--- config.mk ---
export PLATFORM = ihp-sg13g2
export DESIGN_NAME = sort_mem_responder_flat
export DESIGN_NICKNAME = d
export VERILOG_FILES = /design/src/rtl/sort_mem_pkg.sv /design/src/rtl/sort_mem_responder_if.sv /design/src/rtl/sort_mem_array.sv /design/src/rtl/sort_mem_responder.sv /design/src/flat_wrapper.sv
export SDC_FILE = /design/constraint.sdc
export NUM_CORES = 1
export LEC_CHECK = 0
export ABC_AREA = 1
export BUFFER_PORTS_ARGS = -buffer_cell sg13g2_buf_1
export CAP_MARGIN = 0
export CORE_UTILIZATION = 55
export CTS_BUF_LIST = sg13g2_buf_4 sg13g2_buf_8 sg13g2_buf_16
export CTS_CLUSTER_DIAMETER = 30
export DETAILED_ROUTE_END_ITERATION = 8
export MAX_ROUTING_LAYER = Metal4
export PLACE_DENSITY = 0.73
export SLEW_MARGIN = 30
export SYNTH_ARGS = -nofsm -noshare
export SYNTH_HDL_FRONTEND = slang
export SYNTH_SLANG_ARGS = --single-unit
--- constraint.sdc ---
create_clock -name clk -period 2.2 [get_ports clk]
set_input_delay 0.44 -clock clk [delete_from_list [all_inputs] [get_ports clk]]
set_output_delay 0.44 -clock clk [all_outputs]
set_load 0.01 [all_outputs]
--- src/rtl/sort_mem_pkg.sv ---
// Shared constants for the sort-array memory responder: response codes,
// read FSM state encodings and default widths.
package sort_mem_pkg;

  localparam int ADDR_WDTH_DEF = 4;
  localparam int DATA_WDTH_DEF = 32;
  localparam int RESP_WDTH_DEF = 1;

  localparam int RESP_OKAY   = 0;
  localparam int RESP_SLVERR = 1;

  typedef enum logic {
    RD_IDLE = 1'b0,
    RD_RESP = 1'b1
  } rd_state_e;

endpackage

--- src/rtl/sort_mem_responder_if.sv ---
// Read (AR/R) and write (AW/W/B) channels between the sort datapath and the
// memory responder. Every channel follows one rule: a transfer happens on a
// rising edge where valid and ready are both high; a source holds its payload
// stable while valid is high and ready is low.
interface sort_mem_responder_if #(
  parameter int ADDR_WDTH = 4,
  parameter int DATA_WDTH = 32,
  parameter int RESP_WDTH = 1
);
  logic                 ar_valid;
  logic                 ar_ready;
  logic [ADDR_WDTH-1:0] ar_address;
  logic                 r_valid;
  logic                 r_ready;
  logic [DATA_WDTH-1:0] r_data;
  logic [RESP_WDTH-1:0] r_resp;
  logic                 aw_valid;
  logic                 aw_ready;
  logic [ADDR_WDTH-1:0] write_addr;
  logic                 w_valid;
  logic                 w_ready;
  logic [DATA_WDTH-1:0] write_data;
  logic                 b_valid;
  logic                 b_ready;
  logic [RESP_WDTH-1:0] b_resp;

  modport master (
    output ar_valid, ar_address, r_ready, aw_valid, write_addr,
           w_valid, write_data, b_ready,
    input  ar_ready, r_valid, r_data, r_resp, aw_ready, w_ready,
           b_valid, b_resp
  );

  modport slave (
    input  ar_valid, ar_address, r_ready, aw_valid, write_addr,
           w_valid, write_data, b_ready,
    output ar_ready, r_valid, r_data, r_resp, aw_ready, w_ready,
           b_valid, b_resp
  );
endinterface

--- src/rtl/sort_mem_array.sv ---
// Register-array storage: one asynchronous read port, one synchronous write
// port with enable, whole array cleared by synchronous reset.
module sort_mem_array #(
  parameter int ADDR_WDTH = 4,
  parameter int DATA_WDTH = 32
) (
  input  logic                 clk,
  input  logic                 rst,
  input  logic                 we,
  input  logic [ADDR_WDTH-1:0] waddr,
  input  logic [DATA_WDTH-1:0] wdata,
  input  logic [ADDR_WDTH-1:0] raddr,
  output logic [DATA_WDTH-1:0] rdata
);
  localparam int DEPTH = 1 << ADDR_WDTH;

  logic [DATA_WDTH-1:0] mem [DEPTH];

  always_ff @(posedge clk) begin
    if (rst) begin
      for (int i = 0; i < DEPTH; i++) mem[i] <= '0;
    end else if (we) begin
      mem[waddr] <= wdata;
    end
  end

  assign rdata = mem[raddr];

endmodule

--- src/rtl/sort_mem_responder.sv ---
// Memory responder for the insertion-sort array: single-outstanding reads and
// writes with range checking against arr_size. Define SORT_MEM_WR_FIRST_EN
// for write-first read data on same-cycle same-address collisions.
module sort_mem_responder
  import sort_mem_pkg::*;
#(
  parameter int ADDR_WDTH = ADDR_WDTH_DEF,
  parameter int DATA_WDTH = DATA_WDTH_DEF,
  parameter int RESP_WDTH = RESP_WDTH_DEF
) (
  input  logic                  clk,
  input  logic                  rst,
  input  logic [ADDR_WDTH:0]    arr_size,
  sort_mem_responder_if.slave   bus,
  output rd_state_e             rd_state_dbg
);
  rd_state_e            rd_state;
  logic [DATA_WDTH-1:0] r_data_q;
  logic [RESP_WDTH-1:0] r_resp_q;

  logic                 aw_pending;
  logic [ADDR_WDTH-1:0] aw_addr_q;
  logic                 w_pending;
  logic [DATA_WDTH-1:0] w_data_q;
  logic                 b_valid_q;
  logic [RESP_WDTH-1:0] b_resp_q;

  logic                 ar_hs, aw_hs, w_hs, r_hs, b_hs;
  logic                 commit, wr_in_range, rd_in_range, we;
  logic [ADDR_WDTH-1:0] cmt_addr;
  logic [DATA_WDTH-1:0] cmt_data;
  logic [DATA_WDTH-1:0] rd_word, rd_sel;

  assign bus.ar_ready = (rd_state == RD_IDLE);
  assign bus.r_valid  = (rd_state == RD_RESP);
  assign bus.r_data   = r_data_q;
  assign bus.r_resp   = r_resp_q;
  assign bus.aw_ready = !aw_pending && !b_valid_q;
  assign bus.w_ready  = !w_pending && !b_valid_q;
  assign bus.b_valid  = b_valid_q;
  assign bus.b_resp   = b_resp_q;
  assign rd_state_dbg = rd_state;

  assign ar_hs = bus.ar_valid && bus.ar_ready;
  assign r_hs  = bus.r_valid && bus.r_ready;
  assign aw_hs = bus.aw_valid && bus.aw_ready;
  assign w_hs  = bus.w_valid && bus.w_ready;
  assign b_hs  = b_valid_q && bus.b_ready;

  // A held entry takes precedence: its channel cannot handshake while pending.
  assign commit   = (aw_pending || aw_hs) && (w_pending || w_hs);
  assign cmt_addr = aw_pending ? aw_addr_q : bus.write_addr;
  assign cmt_data = w_pending ? w_data_q : bus.write_data;

  assign wr_in_range = {1'b0, cmt_addr} < arr_size;
  assign rd_in_range = {1'b0, bus.ar_address} < arr_size;
  assign we          = commit && wr_in_range;

  sort_mem_array #(
    .ADDR_WDTH(ADDR_WDTH),
    .DATA_WDTH(DATA_WDTH)
  ) u_array (
    .clk  (clk),
    .rst  (rst),
    .we   (we),
    .waddr(cmt_addr),
    .wdata(cmt_data),
    .raddr(bus.ar_address),
    .rdata(rd_word)
  );

`ifdef SORT_MEM_WR_FIRST_EN
  assign rd_sel = (we && (cmt_addr == bus.ar_address)) ? cmt_data : rd_word;
`else
  assign rd_sel = rd_word;
`endif

  always_ff @(posedge clk) begin
    if (rst) begin
      rd_state <= RD_IDLE;
      r_data_q <= '0;
      r_resp_q <= '0;
    end else begin
      case (rd_state)
        RD_IDLE: if (ar_hs) begin
          rd_state <= RD_RESP;
          r_data_q <= rd_sel;
          r_resp_q <= rd_in_range ? RESP_WDTH'(RESP_OKAY) : RESP_WDTH'(RESP_SLVERR);
        end
        RD_RESP: if (r_hs) rd_state <= RD_IDLE;
        default: rd_state <= RD_IDLE;
      endcase
    end
  end

  always_ff @(posedge clk) begin
    if (rst) begin
      aw_pending <= 1'b0;
      aw_addr_q  <= '0;
      w_pending  <= 1'b0;
      w_data_q   <= '0;
      b_valid_q  <= 1'b0;
      b_resp_q   <= '0;
    end else begin
      if (commit) begin
        aw_pending <= 1'b0;
        w_pending  <= 1'b0;
        b_valid_q  <= 1'b1;
        b_resp_q   <= wr_in_range ? RESP_WDTH'(RESP_OKAY) : RESP_WDTH'(RESP_SLVERR);
      end else begin
        if (aw_hs) begin
          aw_pending <= 1'b1;
          aw_addr_q  <= bus.write_addr;
        end
        if (w_hs) begin
          w_pending <= 1'b1;
          w_data_q  <= bus.write_data;
        end
        if (b_hs) b_valid_q <= 1'b0;
      end
    end
  end

endmodule
--- src/flat_wrapper.sv ---
// flat-port wrapper written by rule: the top's interface ports become plain ports
module sort_mem_responder_flat import sort_mem_pkg::*;
#(
  parameter int ADDR_WDTH = ADDR_WDTH_DEF,
  parameter int DATA_WDTH = DATA_WDTH_DEF,
  parameter int RESP_WDTH = RESP_WDTH_DEF
)
  (clk, rst, arr_size, rd_state_dbg, bus_ar_valid, bus_ar_address, bus_r_ready, bus_aw_valid, bus_write_addr, bus_w_valid, bus_write_data, bus_b_ready, bus_ar_ready, bus_r_valid, bus_r_data, bus_r_resp, bus_aw_ready, bus_w_ready, bus_b_valid, bus_b_resp);
  sort_mem_responder_if #(.ADDR_WDTH(ADDR_WDTH), .DATA_WDTH(DATA_WDTH), .RESP_WDTH(RESP_WDTH)) bus_i ();
  input  logic clk;
  input  logic rst;
  input  logic [ADDR_WDTH:0] arr_size;
  output rd_state_e rd_state_dbg;
  input wire logic [$bits(bus_i.ar_valid)-1:0] bus_ar_valid;
  input wire logic [$bits(bus_i.ar_address)-1:0] bus_ar_address;
  input wire logic [$bits(bus_i.r_ready)-1:0] bus_r_ready;
  input wire logic [$bits(bus_i.aw_valid)-1:0] bus_aw_valid;
  input wire logic [$bits(bus_i.write_addr)-1:0] bus_write_addr;
  input wire logic [$bits(bus_i.w_valid)-1:0] bus_w_valid;
  input wire logic [$bits(bus_i.write_data)-1:0] bus_write_data;
  input wire logic [$bits(bus_i.b_ready)-1:0] bus_b_ready;
  output wire logic [$bits(bus_i.ar_ready)-1:0] bus_ar_ready;
  output wire logic [$bits(bus_i.r_valid)-1:0] bus_r_valid;
  output wire logic [$bits(bus_i.r_data)-1:0] bus_r_data;
  output wire logic [$bits(bus_i.r_resp)-1:0] bus_r_resp;
  output wire logic [$bits(bus_i.aw_ready)-1:0] bus_aw_ready;
  output wire logic [$bits(bus_i.w_ready)-1:0] bus_w_ready;
  output wire logic [$bits(bus_i.b_valid)-1:0] bus_b_valid;
  output wire logic [$bits(bus_i.b_resp)-1:0] bus_b_resp;
  assign bus_i.ar_valid = bus_ar_valid;
  assign bus_i.ar_address = bus_ar_address;
  assign bus_i.r_ready = bus_r_ready;
  assign bus_i.aw_valid = bus_aw_valid;
  assign bus_i.write_addr = bus_write_addr;
  assign bus_i.w_valid = bus_w_valid;
  assign bus_i.write_data = bus_write_data;
  assign bus_i.b_ready = bus_b_ready;
  assign bus_ar_ready = bus_i.ar_ready;
  assign bus_r_valid = bus_i.r_valid;
  assign bus_r_data = bus_i.r_data;
  assign bus_r_resp = bus_i.r_resp;
  assign bus_aw_ready = bus_i.aw_ready;
  assign bus_w_ready = bus_i.w_ready;
  assign bus_b_valid = bus_i.b_valid;
  assign bus_b_resp = bus_i.b_resp;
  sort_mem_responder #(.ADDR_WDTH(ADDR_WDTH), .DATA_WDTH(DATA_WDTH), .RESP_WDTH(RESP_WDTH)) u_core (.clk(clk), .rst(rst), .arr_size(arr_size), .bus(bus_i), .rd_state_dbg(rd_state_dbg));
endmodule
==> results.md, run 1 <==
* Status: complete, but fails checks
* Failing checks: fanout limit
* DP Cell Count at roughly 4800
* Distinct cell type count of the synthesized netlist at 26
* FF+latch count, synth at approximately 590
* CP startpoint kind: register
* Worst skew pair latency at 420 ps
* First-pass GRT wire length at 224.6 mm
* Worst-Margin Slew at 615.0 ps
* Final setup vio count at 0
* Vias in the first global route at approximately 30000
* Final hold vios at 0
* Hold Crit Start: bus_b_ready
* Max FO, Critical Path at 8
* DRT Pass-1 Iters at 5
* Clk buf depth at 4
* GPL Wtd Cong at between 0.6 and 0.7
* Rows at 85
* Worst slew margin at about three quarters
* Initial antenna violation count at 0
* CP Capture Type: register
* Power density over the cells at 515.8 mW/mm²
* CTS tree: built
* Critical path launch point: u_core.aw_pending
* Routed len/inst at approximately 29 µm
* Setup Buffers After CTS at 0
* Worst hold path type: input pin to register
* Maxcap violations at 0
* Die Ht at around 360 µm
* Input/output buffers at between 90 and 100
* Tcrit/Tclk final at 90.33%
* Mapped Area at roughly 0.058 mm²
* DP HPWL at about 110 mm
* Worst Path Required at 2480 ps
* Synth Area per Inst at about 15 µm²
* Static Leak at 2401 nW
* Area grow syn2layout at 28.88%
* Top achievable clock speed at a little over 500 MHz
* Share of cells above drive strength 1 at 9.554%
* Antenna-violating nets left at 0
* Detailed-route via count at 31680
* Core box area at between 0.1 and 0.15 mm²
* Die Width at ~360 µm
* Worst EP arrival at roughly 2300 ps
* Critical path class: register to register
* Total GRT Usage at approximately a fifth
* Min Tclk post-route at 1987 ps
* Final WL at 150.2 mm
* Pins Over Slew Limit at 0
* Root Buffer: buf_16
* Congestion Overflow GR at 0
* Clk slew on worst S/H paths at roughly 20 ps
* Synth Instances at ~3800
* Final Util at slightly above 70%
* RSZ-0062 raised after global routing: false
* Final Skew at ~16 ps
* Drt via density at between 6 and 7
* Largest net degree at the start of global routing at 17
* VDD IR max at 10020 µV
* Net count, final at between 5000 and 6000
* Initial Utilization at a little under three fifths
* Die area at about 0.13 mm²
* Post_cts resized at 0
* Pins over their fanout limit at 1
* Drc violations at 0
* CTS Sinks at just under 600
* CTS Hold Bufs at 0
* I/O Pins at ~90
* Yosys warns at 1
* Total CTS buffers at roughly 220
* Antenna diodes at 0
* Register area share after synthesis at 49.33%
* Worst r2r src: u_core.aw_pending
* Setup TNS Final at 0 ps
* Well Taps at 0
* Fin cells at slightly above 5000
* H-tree lvl count at 5
* DRT iter0 DRCs at approximately 2400
==> synthesized netlist by cell type <==
master       n  area share (%)
buf_1      242             3.0
buf_4       34            0.85
inv_8        1           0.031
nor2_2       9            0.17
buf_8       17            0.69
and2_2       1           0.019
nand3_1   1111              17
tiehi        1           0.012
a22oi_1     17            0.32
nand2_1    571             7.1
nor3_1       3           0.047
buf_2      111             1.7
nand2b_1    81             1.3
inv_1      196             1.8
a21oi_1    347             5.4
nand2_2      3           0.056
nor2_1      69            0.86
nand4_1     16            0.30
buf_16      42             3.3
nand3b_1    16            0.35
mux2_1      14            0.44
a21oi_2      1           0.025
a21o_1      35            0.76
and2_1      10            0.16
o21ai_1    297             4.6
dfrbpq_1   586              49
==> power by group <==
| part | switching, mW | internal [mW] |
|---|---|---|
| sequential | 0.107 | 14.9 |
| combinational | 2.10 | 0.725 |
| clock | 5.33 | 15.5 |
==> final timing paths <==
kind	to	slack, ps	cells after the start
hold reg to reg	u_core.w_data_q[4]	290	2
setup / recovery	u_core.u_array.mem[2][15]	210	10
hold / removal	u_core.bus.b_valid	180	2
setup reg to reg	u_core.u_array.mem[2][15]	210	10
==> worst max-delay path, stage by stage (launching register included) <==
cell and delay, ps:
dfrbpq_1 320, nand2_1 150, nand2_1 130, inv_1 70, nor2_1 360, buf_2 190, nand4_1 150, buf_2 190
buf_2 180, nand3_1 80, nand2_1 50
==> registers in the layout (all words and copies together) (netlist names) <==
register	flops
u_core.aw_pending	1
u_core.bus.b_valid	1
u_core.bus.r_valid	1
u_core.bus.r_data	32
u_core.u_array.mem	512
u_core.w_data_q	32
u_core.aw_addr_q	4
u_core.bus.b_resp	1
u_core.w_pending	1
u_core.bus.r_resp	1
==> stage by stage <==
stage / hold WS, ps / setup WS, ps / area, µm² / power, mW
final: 182.9 / 212.6 / 75000 / 38.69
after global routing: 125.1 / 56.99 / 75000 / 39.45
after CTS: 132.0 / 225.2 / 75000 / 38.57
after detailed placement: 280.6 / 144.8 / 63790 / 17.81
after global placement: 277.8 / 151.7 / 63790 / 17.77
after floorplan: 266.0 / 683.3 / 62440 / 16.84
==> logic make-up after synthesis <==
kind of cell | synth area share (%)
simple gates | 27.66
flops | 49.33
buf+inv | 11.42
compound gates | 11.14
mux | 0.4365
other cells | 0.01247
==> per-layer routing <==
metal	track usage (%)	vias up	wire length [µm]
Metal4	1.137	0	12070
Metal1	-	15380	-
Metal2	36.42	14650	73520
Metal3	22.60	1649	64620
Metal5	-	-	0
==> layout by cell type, fill, tap and decap left out <==
master and count:
nand3b_1 16, nand2_1 571, o21ai_1 297, a22oi_1 17, buf_16 223, inv_4 7, buf_1 634, and2_1 10
nand4_1 16, dfrbpq_1 586, a21o_1 35, a21oi_1 347, and2_2 1, inv_1 246, nand2_2 3, tiehi 586
nor2_1 69, inv_8 1, buf_8 51, a21oi_2 1, mux2_1 14, nor3_1 3, inv_2 38, nor2_2 9
nand2b_1 81, buf_4 30, nand3_1 1111, buf_2 126
==> cell type report <==
| class | count | area (µm²) |
|---|---|---|
| Timing Repair Buffer | 821 | 6911 |
| Tie cell | 586 | 4253 |
| Fill cell | 4696 | 29410 |
| Sequential cell | 586 | 28710 |
| Inverter | 197 | 1085 |
| Clock inverter | 95 | 624.2 |
| Multi-Input combinational cell | 2601 | 22840 |
| Clock buffer | 243 | 10590 |
Note: power is estimated with default switching activity, not from simulation.
==> run 2: changes to the inputs <==
--- a/config.mk
+++ b/config.mk
@@ -5,7 +5,6 @@
 export SDC_FILE = /design/constraint.sdc
 export NUM_CORES = 1
 export LEC_CHECK = 0
-export ABC_AREA = 1
 export BUFFER_PORTS_ARGS = -buffer_cell sg13g2_buf_1
 export CAP_MARGIN = 0
 export CORE_UTILIZATION = 55
@@ -13,7 +12,7 @@
 export CTS_CLUSTER_DIAMETER = 30
 export DETAILED_ROUTE_END_ITERATION = 8
 export MAX_ROUTING_LAYER = Metal4
-export PLACE_DENSITY = 0.73
+export PLACE_DENSITY_LB_ADDON = 0.3
 export SLEW_MARGIN = 30
 export SYNTH_ARGS = -nofsm -noshare
 export SYNTH_HDL_FRONTEND = slang
==> results.md, run 2 <==
* Worst slew margin at 79.46% (+4.0 points)
* Final WL at 107.7 mm (-28%)
* Congestion Overflow GR at 0 (unchanged)
* CTS Sinks at 586 (unchanged)
* Routed len/inst at 31.47 µm (+7.5%)
* Area grow syn2layout at 26.90%
* Die area at 0.1256 mm² (-3.3%)
* Vias in the first global route at 21590 (-29%)
* Detailed-route via count at 19860 (-37%)
* Core box area at 0.1012 mm² (-3.1%)
* Fin cells at 3422 (-33%)
* Antenna diodes at 0 (unchanged)
* Initial Utilization at 55.43% (-0.31 points)
* DP Cell Count at 3104 (-35%)
* Tcrit/Tclk final at 94.74% (+4.4 points)
* Worst EP arrival at 2360 ps (+90 ps)
* Final Skew at 13.86 ps (-2.056 ps)
* Pins over their fanout limit at 1 (unchanged)
* CTS tree: built
* Reg with most FFs: u_core.u_array.mem
* CP startpoint kind: register
* Root Buffer: buf_16
* Worst Path Required at 2480 ps (about the same)
* Largest net degree at the start of global routing at 17 (unchanged)
* Initial antenna violation count at 0 (unchanged)
* Min Tclk post-route at 2084 ps (+96.90 ps)
* Most frequent cell after synthesis: dfrbpq_1
* Ys flop type: dfrbpq_1
* Design Area, Final at 0.07119 mm² (-5.1%)
* Drc violations at 0 (unchanged)
* Post-placement cell area at 0.06025 mm² (-5.6%)
* DP HPWL at 77.47 mm (-29%)
* Maxcap violations at 0 (unchanged)
* Status: complete, but fails checks
* VDD IR max at 11720 µV (+17%)
* Register area at 0.02871 mm² (unchanged)
* Power density over the cells at 514.4 mW/mm² (-0.27%)
* Total GRT Usage at 15.44% (-4.8 points)
* Clk slew on worst S/H paths at 20 ps (about the same)
* Top achievable clock speed at 479.8 MHz (-4.6%)
* Clk buf depth at 4 (unchanged)
* Final hold vios at 0 (unchanged)
* Antenna-violating nets left at 0 (unchanged)
* Most frequent cells in the layout: dfrbpq_1, tiehi, nor2b_1, mux2_1, buf_1
* DRT iter0 DRCs at 880 (-63%)
* I/O Pins at 92 (unchanged)
* Commonest cells post-synth: dfrbpq_1, nor2b_1, mux2_1
* Failing checks: fanout limit
* Worst-Margin Slew at 515.0 ps (-100.1 ps)
* Final setup vio count at 0 (unchanged)
* Critical path class: register to register
* Worst hold path type: input pin to register
* Fillers at 3978 (-15%)
* Register area share after synthesis at 51.18% (+1.8 points)
* CP Capture Type: register
* Die Width at 354.4 µm (-1.6%)
* Distinct cell type count of the synthesized netlist at 30 (+15%)
* Top cells by area, synth: dfrbpq_1, mux2_1, mux4_1
* Input/output buffers at 91 (unchanged)
* Top cell type's share of synthesized area at 51.18% (+1.8 points)
* Total CTS buffers at 211 (-2.3%)
* Cell accounting for the most synthesized area: dfrbpq_1
* Multi-input gate area at 0.02277 mm² (-0.30%)
* Synth Area per Inst at 24.11 µm² (+59%)
* H-tree lvl count at 5 (unchanged)
* FF+latch count, synth at 586 (unchanged)
* Net count, final at 3369 (-33%)
* DRT Pass-1 Iters at 7 (+2)
* Synth Instances at 2327 (-39%)
* Well Taps at 0 (unchanged)
* Rows at 84 (-1.2%)
* Yosys warns at 1 (unchanged)
* Static Leak at 2533 nW (+5.5%)
* Drt via density at 5.804 (-6.0%)
* Number of flip-flops in the largest register at 512 (unchanged)
* Setup Buffers After CTS at 0 (unchanged)
* Total power after layout at 36.62 mW (-5.3%)
* GPL Wtd Cong at 0.6337 (+0.86%)
* Max FO, Critical Path at 7 (-1)
* Pins Over Slew Limit at 0 (unchanged)
* Mapped Area at 0.05610 mm² (-3.6%)
* First-pass GRT wire length at 163.9 mm (-27%)
* Die Ht at 354.4 µm (-1.6%)
* Worst skew pair latency at 410 ps (about the same)
* Share of cells above drive strength 1 at 14.17% (+4.6 points)
-- run 2: through the flow --
stage          hold slack [ps]  worst slack, ps  TNS (ps)  utilization (%)
2_1_floorplan            277.7            521.4         0                -
3_3_place_gp             278.0            37.99         0            59.54
3_5_place_dp             282.9            25.92         0            59.54
4_1_cts                  155.3            103.0         0            70.33
5_1_grt                  157.2           -1.564    -1.564            70.35
6_report                 212.8            115.7         0            70.35
-- run 2: worst paths after layout --
check / start / to / slack, ps / depth (start not counted)
max: u_core.aw_pending / u_core.u_array.mem[12][12] / 120 / 11
min: bus_write_data[3] / u_core.w_data_q[3] / 210 / 3
max reg2reg: u_core.aw_pending / u_core.u_array.mem[12][12] / 120 / 11
min reg2reg: u_core.bus.r_resp / u_core.bus.r_resp / 290 / 2
-- run 2: layer usage --
layer	GRT usage, %	vias to the layer above	routed length, µm
Metal4	0.3096	0	2588
Metal3	18.10	269	48880
Metal2	27.19	9347	56230
Metal5	-	-	0
Metal1	-	10250	-
-- run 2: cell type report --
class | instances | share of cell area (%)
Tie cell | 586 | 5.974
Clock inverter | 75 | 0.7213
Timing Repair Buffer | 455 | 6.033
Sequential cell | 586 | 40.33
Inverter | 44 | 0.3390
Clock buffer | 243 | 14.63
Multi-Input combinational cell | 1433 | 31.98
-- run 2: worst max-delay path, cell delays in order, from the launching register on --
cell and delay [ps]:
dfrbpq_1 270, buf_1 160, nand2b_2 120, nand3_1 90, o21ai_1 130, a221oi_1 160
buf_4 140, buf_1 140, nor3_1 180, buf_1 180, buf_2 190, mux2_1 200
-- run 2: logic make-up (layout without fill, tap and decap cells) --
family                 after synthesis  after routing  share of synthesized area (%)
AO/OA/AOI/OAI                       85             85                          1.508
buffers and inverters              307            817                          8.241
flip-flops                         586            586                          51.18
multiplexers                       710            710                          28.85
other                                1            586                        0.01294
AND/OR/NAND/NOR                    638            638                          10.21
-- run 2: where the power goes --
group          switching, mW  internal [mW]
clock                   5.18           15.2
sequential            0.0525           14.6
combinational          0.824          0.677
-- run 2: what timing repair did --
action	in CTS	in global routing
hold buffers	0	0
setup endpoints to repair	0	11
resized for setup	0	2
==> run 3: changes to the inputs <==
==> constraint.sdc (replaced) <==
create_clock -name clk -period 2.3 [get_ports clk]
set_input_delay 0.46 -clock clk [delete_from_list [all_inputs] [get_ports clk]]
set_output_delay 0.46 -clock clk [all_outputs]
set_load 0.01 [all_outputs]
==> results.md, run 3 (synthesis gave the netlist of run 2 again) <==
* Net count, final at 3346 (-0.68%)
* Worst skew pair latency at 410 ps (about the same)
* Antenna-violating nets left at 0 (unchanged)
* Most frequent cells in the layout: dfrbpq_1, tiehi, nor2b_1, mux2_1, buf_1
* Die area at 0.1256 mm² (unchanged)
* Worst r2r src: u_core.aw_pending
* CTS tree: built
* Maxcap violations at 0 (unchanged)
* Clk buf depth at 4 (unchanged)
* I/O Pins at 92 (unchanged)
* DP HPWL at 78.14 mm (+0.86%)
* GPL Wtd Cong at 0.6363 (+0.41%)
* Well Taps at 0 (unchanged)
* Register share of total power at 41.0% (+0.9 points)
* DRT Pass-1 Iters at 4 (-3)
* Dpl ws at 17.89 ps (-8.036 ps)
* Die Width at 354.4 µm (unchanged)
* Worst EP arrival at 2400 ps (+40 ps)
* Design Area, Final at 0.07026 mm² (-1.3%)
* Congestion Overflow GR at 0 (unchanged)
* Power density over the cells at 487.7 mW/mm² (-5.2%)
* CTS Sinks at 586 (unchanged)
* Static Leak at 2550 nW (+0.63%)
* Worst-Margin Slew at 516.0 ps (+1.047 ps)
* Endpoint, Worst Hold: u_core.w_data_q[28]
* Net switching power at 5.732 mW (-5.4%)
* Number of flip-flops in the largest register at 512 (unchanged)
* Register area at 0.02871 mm² (unchanged)
* CTS Hold Bufs at 0 (unchanged)
* Multi-input gate area at 0.02276 mm² (about the same)
* Clk pwr share at 54.8% (-1.0 points)
* Area grow syn2layout at 25.24%
* Slowest CP cell: nor3_2
* Top achievable clock speed at 467.9 MHz (-2.5%)
* Worst slew margin at 79.42% (about the same)
* Antenna diodes at 0 (unchanged)
* Power Internal at 28.53 mW (-6.7%)
* CP bufs+invs at 2 (-3)
* Fin cells at 3403 (-0.56%)
* Worst hold path type: input pin to register
* Pins Over Slew Limit at 0 (unchanged)
* Largest net degree at the start of global routing at 17 (unchanged)
* Hold Path Depth at 3 (unchanged)
* Reg-to-reg endpoint: u_core.u_array.mem[7][19]
* Reg with most FFs: u_core.u_array.mem
* Critical path class: register to register
* Hold Crit Start: bus_write_data[28]
* Share of cells above drive strength 1 at 13.93% (-0.24 points)
* Final Skew at 22.46 ps (+8.602 ps)
* Vias in the first global route at 21810 (+1.0%)
* Worst Path Required at 2570 ps (+90 ps)
* Initial Utilization at 55.43% (unchanged)
* CP startpoint kind: register
* Fillers at 4119 (+3.5%)
* Drt via density at 5.850 (+0.80%)
* Rows at 84 (unchanged)
* Core box area at 0.1012 mm² (unchanged)
* Clk slew on worst S/H paths at 20 ps (about the same)
* Pins over their fanout limit at 1 (unchanged)
* Total power after layout at 34.26 mW (-6.4%)
* Reg-to-reg slack, setup at 160 ps (+50 ps)
* Final WL at 110.2 mm (+2.3%)
* Root Buffer: buf_16
* Initial antenna violation count at 0 (unchanged)
* Final setup margin at 162.7 ps (+46.99 ps)
* Critical Path Max Stage Delay at 490 ps (+220 ps)
* Tcrit/Tclk final at 92.92% (-1.8 points)
* Detailed-route via count at 19910 (+0.24%)
* Min Tclk post-route at 2137 ps (+53.01 ps)
* Largest delay share family, worst path: simple AND/OR/NAND/NOR gates
* Final hold vios at 0 (unchanged)
* Final Util at 69.42% (-0.92 points)
* R2R depth at 7 (-4)
* Setup Buffers After CTS at 0 (unchanged)
* Total GRT Usage at 15.80% (+0.37 points)
* H-tree lvl count at 5 (unchanged)
* Post_cts resized at 0 (unchanged)
* Routed len/inst at 32.38 µm (+2.9%)
* Final setup vio count at 0 (unchanged)
* Total CTS buffers at 208 (-1.4%)
* Sw Ratio at 16.73% (+0.19 points)
* Max FO, Critical Path at 8 (+1)
* Status: complete, but fails checks
* Input/output buffers at 91 (unchanged)
* DP Cell Count at 3084 (-0.64%)
* Setup TNS Final at 0 ps (unchanged)
* Drc violations at 0 (unchanged)
* Ordered cell list for the critical path: buf_1 -> a21oi_1 -> nor2_1 -> o21ai_1 -> nor3_2 -> buf_2 -> mux2_1
* CP Capture Type: register
* Die Ht at 354.4 µm (unchanged)
* Failing checks: fanout limit
* First-pass GRT wire length at 167.6 mm (+2.2%)
* Post-placement cell area at 0.05974 mm² (-0.85%)
* VDD IR max at 12930 µV (+10%)
* Hold_ws at 244.6 ps (+31.85 ps)
* RSZ-0062 raised after global routing: false
* Combinational fraction of design power at 4.1% (about the same)
* DRT iter0 DRCs at 982 (+12%)
==> run 3: cell count changes in the layout (fill, tap and decap cells not counted), sizes merged <==
cell	change
buf	-37
inv	+18
==> run 3: final cells by class <==
| class | count | area share, % |
|---|---|---|
| flip-flops and latches | 586 | 40.86 |
| multi-input cells | 1433 | 32.40 |
| clock buffers | 226 | 14.06 |
| tie cells | 586 | 6.054 |
| repair buffers | 435 | 5.380 |
| clock inverters | 93 | 0.9013 |
| inverters | 44 | 0.3435 |
==> run 3: power groups by stage <==
stage	combinational [mW]	clock (mW)	sequential [mW]
after global placement	1.36	0	14.1
after CTS	1.39	18.8	14.1
final	1.42	18.8	14.1
after global routing	1.53	19.4	14.1
after floorplan	1.11	0	14.1
after detailed placement	1.38	0	14.2
==> run 3: worst reg2reg max path: stages (launching register included) <==
cell	delay [ps]
dfrbpq_1	260
buf_1	140
a21oi_1	70
nor2_1	220
o21ai_1	280
nor3_2	490
buf_2	330
mux2_1	210
==> run 3: worst max-delay path by stage <==
stage / startpoint / endpoint / slack (ps) / depth (start not counted)
finish: u_core.aw_pending / u_core.u_array.mem[7][19] / 160 / 7
global route: u_core.aw_pending / u_core.u_array.mem[1][19] / 30 / 7
CTS: u_core.aw_pending / u_core.u_array.mem[1][31] / 170 / 7
detailed placement: bus_aw_valid / u_core.u_array.mem[1][20] / 20 / 7
global placement: bus_write_addr[1] / u_core.u_array.mem[10][30] / 50 / 11
floorplan: bus_write_addr[3] / u_core.u_array.mem[2][11] / 600 / 11
==> run 3: layer usage <==
layer	part of all wire [%]	GRT usage [%]	vias up	wire, µm
Metal4	1.9	0.1582	0	2122
Metal5	0	-	-	0
Metal1	-	-	10200	-
Metal3	45	18.69	301	49720
Metal2	53	27.81	9411	58340
